===== config.mk =====
export PLATFORM = asap7
export DESIGN_NAME = fios_res_collector
export DESIGN_NICKNAME = d
export VERILOG_FILES = /design/src/rtl/fios_pkg.sv /design/src/rtl/fios_word_sub.sv /design/src/rtl/fios_res_collector.sv
export SDC_FILE = /design/constraint.sdc
export NUM_CORES = 1
export LEC_CHECK = 0
export BUFFER_PORTS_ARGS = -buffer_cell BUFx2_ASAP7_75t_R
export CORE_ASPECT_RATIO = 0.6
export CORE_MARGIN = 1
export CORE_UTILIZATION = 47
export CORNER = TC
export CTS_BUF_LIST = BUFx4_ASAP7_75t_R
export DETAILED_ROUTE_END_ITERATION = 6
export PLACE_DENSITY = 0.75
export RECOVER_POWER = 100
export SYNTH_ARGS = -nofsm -noshare
export SYNTH_HDL_FRONTEND = slang
export SYNTH_SLANG_ARGS = --single-unit

===== constraint.sdc =====
# times in ps, capacitances in fF
create_clock -name clock_i -period 830 [get_ports clock_i]
set_clock_uncertainty 15 [all_clocks]
set_input_delay 83 -clock clock_i [delete_from_list [all_inputs] [get_ports clock_i]]
set_output_delay 83 -clock clock_i [all_outputs]
set_load 3 [all_outputs]

===== src/rtl/fios_pkg.sv =====
// Shared definitions for the FIOS Montgomery multiplier and its result collector.
// The latency defaults match the multiplier's PE_DELAY derivation.
package fios_pkg;

    localparam int FIOS_WORD_WIDTH_DEF    = 17;
    localparam int FIOS_S_DEF             = 8;
    localparam int FIOS_START_LATENCY_DEF = 40;

    typedef enum logic [1:0] {
        ST_IDLE,
        ST_WAIT,
        ST_CAPTURE,
        ST_VALID
    } state_e;

    // Bit offset of word k inside a packed multi-word value.
    function automatic int word_offset(input int k, input int w);
        return k * w;
    endfunction

endpackage


===== src/rtl/fios_word_sub.sv =====
// Single-word subtract with borrow in/out, one slice of a word-serial a - b.
module fios_word_sub #(
    parameter int W = 17
) (
    input  logic [W-1:0] a_i,
    input  logic [W-1:0] b_i,
    input  logic         borrow_i,
    output logic [W-1:0] diff_o,
    output logic         borrow_o
);

    logic [W:0] d;

    // The extra top bit goes negative exactly when a borrow leaves this word.
    assign d        = {1'b0, a_i} - {1'b0, b_i} - {{W{1'b0}}, borrow_i};
    assign diff_o   = d[W-1:0];
    assign borrow_o = d[W];

endmodule


===== src/rtl/fios_res_collector.sv =====
// Collects the FIOS RES word stream into a packed result behind a valid/ready handshake.
// Define FIOS_FINAL_SUB_EN to apply the final conditional subtraction of p on the fly.
module fios_res_collector
    import fios_pkg::*;
#(
    parameter int WORD_WIDTH    = FIOS_WORD_WIDTH_DEF,
    parameter int s             = FIOS_S_DEF,
    parameter int START_LATENCY = FIOS_START_LATENCY_DEF
) (
    input  logic                    clock_i,
    input  logic                    reset_n_i,
    input  logic                    start_i,
    input  logic [WORD_WIDTH-1:0]   res_word_i,
    input  logic [s*WORD_WIDTH-1:0] p_i,
    output logic                    busy_o,
    output logic [s*WORD_WIDTH-1:0] res_o,
    output logic                    res_valid_o,
    input  logic                    res_ready_i
);

    localparam int RW    = s * WORD_WIDTH;
    localparam int LAT_W = $clog2(START_LATENCY + 1);
    localparam int CNT_W = $clog2(s + 1);

    state_e           state_q;
    logic [LAT_W-1:0] lat_q;
    logic [CNT_W-1:0] wcnt_q;
    logic             busy_q;
    logic             valid_q;
    logic [RW-1:0]    res_q;
    logic [RW-1:0]    words_q;
    logic [RW-1:0]    words_d;
    logic [RW-1:0]    result_d;
    int               off;

    assign off = word_offset(int'(wcnt_q), WORD_WIDTH);

    always_comb begin
        words_d                        = words_q;
        words_d[off +: WORD_WIDTH]     = res_word_i;
    end

`ifdef FIOS_FINAL_SUB_EN
    logic [RW-1:0]         diff_q;
    logic [RW-1:0]         diff_d;
    logic [WORD_WIDTH-1:0] dword;
    logic                  borrow_q;
    logic                  borrow_nx;

    fios_word_sub #(.W(WORD_WIDTH)) u_word_sub (
        .a_i      (res_word_i),
        .b_i      (p_i[off +: WORD_WIDTH]),
        .borrow_i (borrow_q),
        .diff_o   (dword),
        .borrow_o (borrow_nx)
    );

    always_comb begin
        diff_d                    = diff_q;
        diff_d[off +: WORD_WIDTH] = dword;
    end

    // Borrow sits at zero outside CAPTURE, so every capture starts clean.
    always_ff @(posedge clock_i or negedge reset_n_i) begin
        if (!reset_n_i)
            borrow_q <= 1'b0;
        else if (state_q == ST_CAPTURE)
            borrow_q <= borrow_nx;
        else
            borrow_q <= 1'b0;
    end

    always_ff @(posedge clock_i) begin
        if (state_q == ST_CAPTURE)
            diff_q <= diff_d;
    end

    // No borrow out of the top word means result >= p: take the difference.
    assign result_d = borrow_nx ? words_d : diff_d;
`else
    logic unused_p;
    assign unused_p = ^p_i;
    assign result_d = words_d;
`endif

    always_ff @(posedge clock_i) begin
        if (state_q == ST_CAPTURE)
            words_q <= words_d;
    end

    always_ff @(posedge clock_i or negedge reset_n_i) begin
        if (!reset_n_i) begin
            state_q <= ST_IDLE;
            lat_q   <= '0;
            wcnt_q  <= '0;
            busy_q  <= 1'b0;
            valid_q <= 1'b0;
            res_q   <= '0;
        end else begin
            case (state_q)
                ST_IDLE: begin
                    if (start_i) begin
                        busy_q <= 1'b1;
                        wcnt_q <= '0;
                        if (START_LATENCY == 1) begin
                            state_q <= ST_CAPTURE;
                        end else begin
                            state_q <= ST_WAIT;
                            lat_q   <= LAT_W'(START_LATENCY - 1);
                        end
                    end
                end
                ST_WAIT: begin
                    lat_q <= lat_q - LAT_W'(1);
                    if (lat_q == LAT_W'(1))
                        state_q <= ST_CAPTURE;
                end
                ST_CAPTURE: begin
                    wcnt_q <= wcnt_q + CNT_W'(1);
                    if (wcnt_q == CNT_W'(s - 1)) begin
                        state_q <= ST_VALID;
                        valid_q <= 1'b1;
                        res_q   <= result_d;
                    end
                end
                ST_VALID: begin
                    if (res_ready_i) begin
                        state_q <= ST_IDLE;
                        valid_q <= 1'b0;
                        busy_q  <= 1'b0;
                    end
                end
                default: state_q <= ST_IDLE;
            endcase
        end
    end

    assign busy_o      = busy_q;
    assign res_valid_o = valid_q;
    assign res_o       = res_q;

endmodule


# After elaboration in Yosys (flattened, before gate mapping)
# Cells that the tools add are included.
[totals]
reg_bits = 286
in_bits = 157
output_inout_bits = 138
word_cells = 48
[op_classes]
add_sub_neg = 3
n_mul = 1
n_eq_ne = 9
n_shift = 2
n_mux = 15
reduce_logical = 11
[ops]
columns = ["cell", "count"]
rows = [
  ["$bwmux 136", 1],
  ["$shift 17x33->136 const A", 1],
  ["$shiftx 17x33->136", 1],
  ["$neg 9->33", 1],
  ["$pmux 6 s2", 1],
  ["$mul 4x5->9 const B", 1],
  ["$mux 2", 4],
  ["$pmux 2 s4", 1],
  ["$pmux 4 s2", 1],
  ["$reduce_bool 2->1", 4],
  ["$eq 6x1->1 const B", 1],
  ["$mux 6", 1],
  ["$ne 2x2->1 const B", 3],
  ["$reduce_and 2->1", 3],
  ["$reduce_and 3->1", 2],
  ["$sub 6x1->6 const B", 1],
  ["$add 4x1->4 const B", 1],
  ["$eq 2x2->1 const B", 2],
  ["$eq 4x3->1 const B", 1],
  ["$mux 4", 1],
  ["$pmux 1 s2", 2],
  ["$reduce_and 4->1", 1],
  ["$mux 1", 3],
  ["$eq 2x1->1 const B", 1],
  ["2 further kinds", 2],
]

# Longest topological paths before layout
[logic_depth]
depth_word = 4
mapped_depth = 8
ltp_nobuf = 4

# Worst setup path after synthesis
# Ideal clock, no wire load.
[synth_timing]
kind = "register -> register"
start = "register wcnt_q[0]"
end = "register res_q[109] (netlist: res_o[109])"
t_arrival_ps = 258.8
path_slack_ps = 532.6
path_stages_with_launch = 7
n_path_buf = 3
path_cell_list = "DFFASRHQNx1 > BUFx6f > OR3x1 > OR4x2 > BUFx12f > BUFx12f > AOI21x1"
[synth_between]
elab_chain_len = 4
[synth_rtl]
columns = ["element", "line_no", "text"]
rows = [
  ["start, declared", "fios_res_collector.sv:27", "logic [CNT_W-1:0] wcnt_q;"],
  ["start signal, assigned", "fios_res_collector.sv:119", "wcnt_q <= wcnt_q + CNT_W'(1);"],
  ["$mul 4x5->9", "fios_pkg.sv:18", "return k * w;"],
  ["$neg 9->33", "fios_res_collector.sv:40", "words_d[off +: WORD_WIDTH] = res_word_i;"],
  ["$shiftx 17x33->136 / $shift 17x33->136 (equally long branches)", "fios_res_collector.sv:40", ""],
  ["$bwmux 136", "fios_res_collector.sv:40", ""],
  ["end signal, assigned", "fios_res_collector.sv:123", "res_q <= result_d;"],
  ["end, declared", "fios_res_collector.sv:30", "logic [RW-1:0] res_q;"],
]
# Several ways; a longest one is shown, not always the timed one.
# A chain may end at the register's enable or synchronous reset.

# Worst setup path in the final report
[layout_timing]
start = "register state_q[1]"
end = "register res_q[80] (netlist: res_o[80])"
[layout_between]
elab_chain_len = 2
[layout_rtl]
columns = ["element", "line_no", "text"]
rows = [
  ["start, declared", "fios_res_collector.sv:25", "state_e state_q;"],
  ["start signal, assigned", "fios_res_collector.sv:93", "state_q <= ST_IDLE;"],
  ["start signal, assigned", "fios_res_collector.sv:106", "state_q <= ST_CAPTURE;"],
  ["start signal, assigned", "fios_res_collector.sv:108", "state_q <= ST_WAIT;"],
  ["$eq 2x2->1", "fios_res_collector.sv:100", "case (state_q)"],
  ["$reduce_and 2->1 (no source line)", "n/a", ""],
]
# Every way passes these cells.

==> PnR_summary.wiki <==
{| class="wikitable"
! Metric !! Value
|-
| Depth of the most critical reg-to-reg path || 5
|-
| Routed length per instance || 2.56 µm
|-
| Share of total power in the clock network || 0.300
|-
| Largest area contributor in the synthesized netlist || DFFASRHQNx1_ASAP7_75t_R
|-
| Final antenna diode count || 0
|-
| Final worst path period need || 664 ps
|-
| Fillcell total || 2034
|-
| Gr usage total || 0.106
|-
| CP startpoint kind || flop
|-
| Final HPWL DP || 2.84 mm
|-
| Critical path class || reg -> reg
|-
| Number of top-level pins || 295
|-
| Global-route congestion overflow total || 0
|-
| Count of max-cap constraint violations || 0
|-
| Max IR drop VDD || 2090 µV
|-
| Placement Rows || 56
|-
| Post-synth top area share || 0.307
|-
| Headroom to the max-slew limit || -0.437
|-
| Peak fanout along the critical path || 69
|-
| Cell depth of the worst hold path || 3
|-
| Comb pwr share || 0.247
|-
| Switching share of power || 0.346
|-
| Max frequency || 1510 MHz
|-
| Maximum number of pins on one net before global-route repair || 91
|-
| Total core area || 387 µm²
|-
| M2 routed wirelength after detailed routing || 1.60 mm
|-
| Drt first-iter violations || 501
|-
| Worst-skew pair later-pin latency || 99 ps
|-
| Switching component of the power || 344 µW
|-
| Detailed Routing Iterations Pass 1 || 4
|-
| Die Wd || 27.6 µm
|-
| Routed length on M3 || 1.93 mm
|-
| Data arrival time of the worst path || 736 ps
|-
| Capture instance of the worst register-to-register path || res_o[80]$_DFFE_PN0P_
|-
| Via count of the first global-routing pass || 11400
|-
| Worst Hold Launch || res_ready_i
|-
| Maximum number of buffers from clock root to sink || 3
|-
| Root buffer cell || BUFx4_ASAP7_75t_R
|-
| Area added between synthesis and finish || 9.78%
|-
| Tightest Pin Transition || 460 ps
|-
| Via/cell ratio || 7.80
|-
| Average size of a mapped cell || 0.146 µm²
|-
| H-tree Lvls || 2
|-
| Post-synthesis cell count || 1272
|-
| Most area-consuming cells after synthesis || DFFASRHQNx1_ASAP7_75t_R (31%), DFFHQNx1_ASAP7_75t_R (19%), AOI21x1_ASAP7_75t_R (8.5%)
|-
| Sequential element share of the synthesized area || 0.494
|-
| Global-route wire length before repair || 6.47 mm
|-
| Post-Synthesis Cell Area || 185 µm²
|-
| Post-synth top flop || DFFASRHQNx1_ASAP7_75t_R
|-
| Total power per unit cell area || 4880 nW/µm²
|-
| Yosys reg bits || 269
|-
| M4 wire length || 653 µm
|-
| Post-layout power || 994 µW
|-
| Final weighted congestion in routability-driven placement || 0.580
|-
| Setup TNS Final || 0 ps
|-
| Beginning of the worst register-to-register path || state_q[1]$_DFFE_PN0P_
|-
| Post-CTS setup buffers || 0
|-
| Endpoints failing hold || 0
|-
| Most instantiated library cell after synthesis || INVx1_ASAP7_75t_R
|-
| Final ANT Viol Nets || 0
|-
| # port buffers || 158
|-
| Fraction of the cycle the final worst path needs || 0.800
|-
| Library cells used by synthesis || 34
|-
| Sink count of the clock tree || 269
|-
| Ranking of synthesized cells by instance count || INVx1_ASAP7_75t_R (165), DFFASRHQNx1_ASAP7_75t_R (150), AOI21x1_ASAP7_75t_R (135)
|-
| Status || finished with violations
|-
| Nets || 1670
|-
| Number of vias after detailed routing || 13200
|-
| Kind of end point of the critical path || flop
|-
| Async set-or-reset flop fraction in the synthesized netlist || 0.558
|-
| Leakage || 185 nW
|-
| Wirelength, routed || 4.33 mm
|-
| Die footprint || 480 µm²
|-
| Final setup vio count || 0
|-
| Clock slew at the register clock pins of the worst setup and hold paths || 19 ps
|-
| Warning count from the yosys run || 1
|-
| FF-to-FF setup slack || 166 ps
|-
| Initial standard-cell utilization of the core || 0.479
|-
| Die height || 17.4 µm
|-
| Class of the tightest hold or removal check || in -> reg
|-
| Remaining DRCs || 0
|-
| Total CTS buffers || 44
|-
| Part of the total power dissipated in sequential elements || 0.453
|-
| Fin. max-slew vios || 253
|-
| Clock tree from TritonCTS || built
|-
| Worst hold path endpoint || state_q[0]$_DFFE_PN0P_
|-
| Internal power || 649 µW
|-
| Failing checks || max-slew violations
|-
| Critical path data required time || 903 ps
|-
| Share of post-route cells with drive strength above 1 || 0.287
|-
| Unrepaired setup endpoints after global routing || false
|}
==> how the worst max path moves through the flow <==
stage,from,to,cells after the start
2_1_floorplan,wcnt_q[0]$_DFFE_PN0P_,res_o[109]$_DFFE_PN0P_,6
3_3_place_gp,state_q[1]$_DFFE_PN0P_,res_o[87]$_DFFE_PN0P_,5
3_5_place_dp,state_q[1]$_DFFE_PN0P_,res_o[87]$_DFFE_PN0P_,5
4_1_cts,state_q[1]$_DFFE_PN0P_,res_o[97]$_DFFE_PN0P_,5
5_1_grt,state_q[1]$_DFFE_PN0P_,res_o[80]$_DFFE_PN0P_,5
6_report,state_q[1]$_DFFE_PN0P_,res_o[80]$_DFFE_PN0P_,5
==> layout by cell type, fill, tap and decap left out, types with 20 or more instances in the layout <==
cell,netlist,final
AND3x1_ASAP7_75t_R,22,22
AO21x1_ASAP7_75t_R,76,76
AOI21x1_ASAP7_75t_R,135,135
BUFx2_ASAP7_75t_R,84,170
BUFx4_ASAP7_75t_R,0,74
DFFASRHQNx1_ASAP7_75t_R,150,150
DFFHQNx1_ASAP7_75t_R,119,119
INVx1_ASAP7_75t_R,165,168
NAND2x1_ASAP7_75t_R,95,96
NOR2x1_ASAP7_75t_R,56,56
OA211x2_ASAP7_75t_R,120,120
OA21x2_ASAP7_75t_R,60,60
OAI21x1_ASAP7_75t_R,20,20
OR4x1_ASAP7_75t_R,52,52
OR5x1_ASAP7_75t_R,36,36
TIEHIx1_ASAP7_75t_R,1,150
==> critical path, cell delays in order (launching register included) <==
cell,delay (ps)
DFFASRHQNx1_ASAP7_75t_R,116
INVx1_ASAP7_75t_R,81
AND5x1_ASAP7_75t_R,228
BUFx2_ASAP7_75t_R,127
OA211x2_ASAP7_75t_R,55
AOI21x1_ASAP7_75t_R,11
==> kinds of logic after synthesis <==
group | after synthesis | synth area share
and+or+nand+nor | 289 | 0.150
buffers and inverters | 296 | 0.109
DFF | 269 | 0.494
AOI/OAI and AO/OA | 417 | 0.247
other | 1 | 0.000236
==> per-stage QoR <==
| stage | worst slack [ps] | std cells | cell area (µm²) | hold slack [ps] | util |
|---|---|---|---|---|---|
| 4_1_cts | 299 | 1688 | 204 | 2.73 | 0.527 |
| 3_5_place_dp | 302 | 1606 | 196 | 37.3 | 0.506 |
| 3_3_place_gp | 309 | 1606 | 196 | 36.7 | 0.506 |
| 6_report | 166 | 1689 | 203 | 10.4 | 0.526 |
| 5_1_grt | 142 | 1689 | 203 | 3.39 | 0.526 |
| 2_1_floorplan | 533 | 1421 | 192 | 35.6 | - |
==> repair_timing <==
| item | 4_1_cts | 5_1_grt |
|---|---|---|
| hold endpoints to repair | 12 | 5 |
| resized for setup | 0 | 0 |
| hold buffers | 1 | 1 |
==> routing by layer <==
metal,up-vias,share of wire,track usage
M1,4698,-,-
M2,7174,0.37,0.275
M3,1129,0.45,0.189
M4,179,0.15,0.0354
M5,2,0.032,0.0237
M6,0,0,0
M7,-,0,0
==> registers in the layout, summed over array words and instances (netlist names) <==
register,flops
words_q,119
state_q,2
busy_o,1
res_o,136
res_valid_o,1
lat_q,6
wcnt_q,4
==> area by class of cell <==
type,instances,area [µm²],share of cell area
Clock buffer,74,7.55,0.0371
Clock inverter,7,0.394,0.00194
Inverter,168,7.36,0.0362
Multi-Input combinational cell,706,73.1,0.359
Sequential cell,269,91.6,0.450
Tap cell,141,4.11,0.0202
Tie cell,150,6.56,0.0323
Timing Repair Buffer,174,12.8,0.0629
==> power groups by stage <==
stage                     clock network (mW)  logic [mW]  registers, mW
final                                  0.298       0.245          0.450
after global routing                   0.314       0.253          0.452
after CTS                              0.299       0.242          0.450
after detailed placement                   0       0.241          0.461
after global placement                     0       0.239          0.461
after floorplan                            0       0.242          0.446
Note: power is estimated with default switching activity, not from simulation.
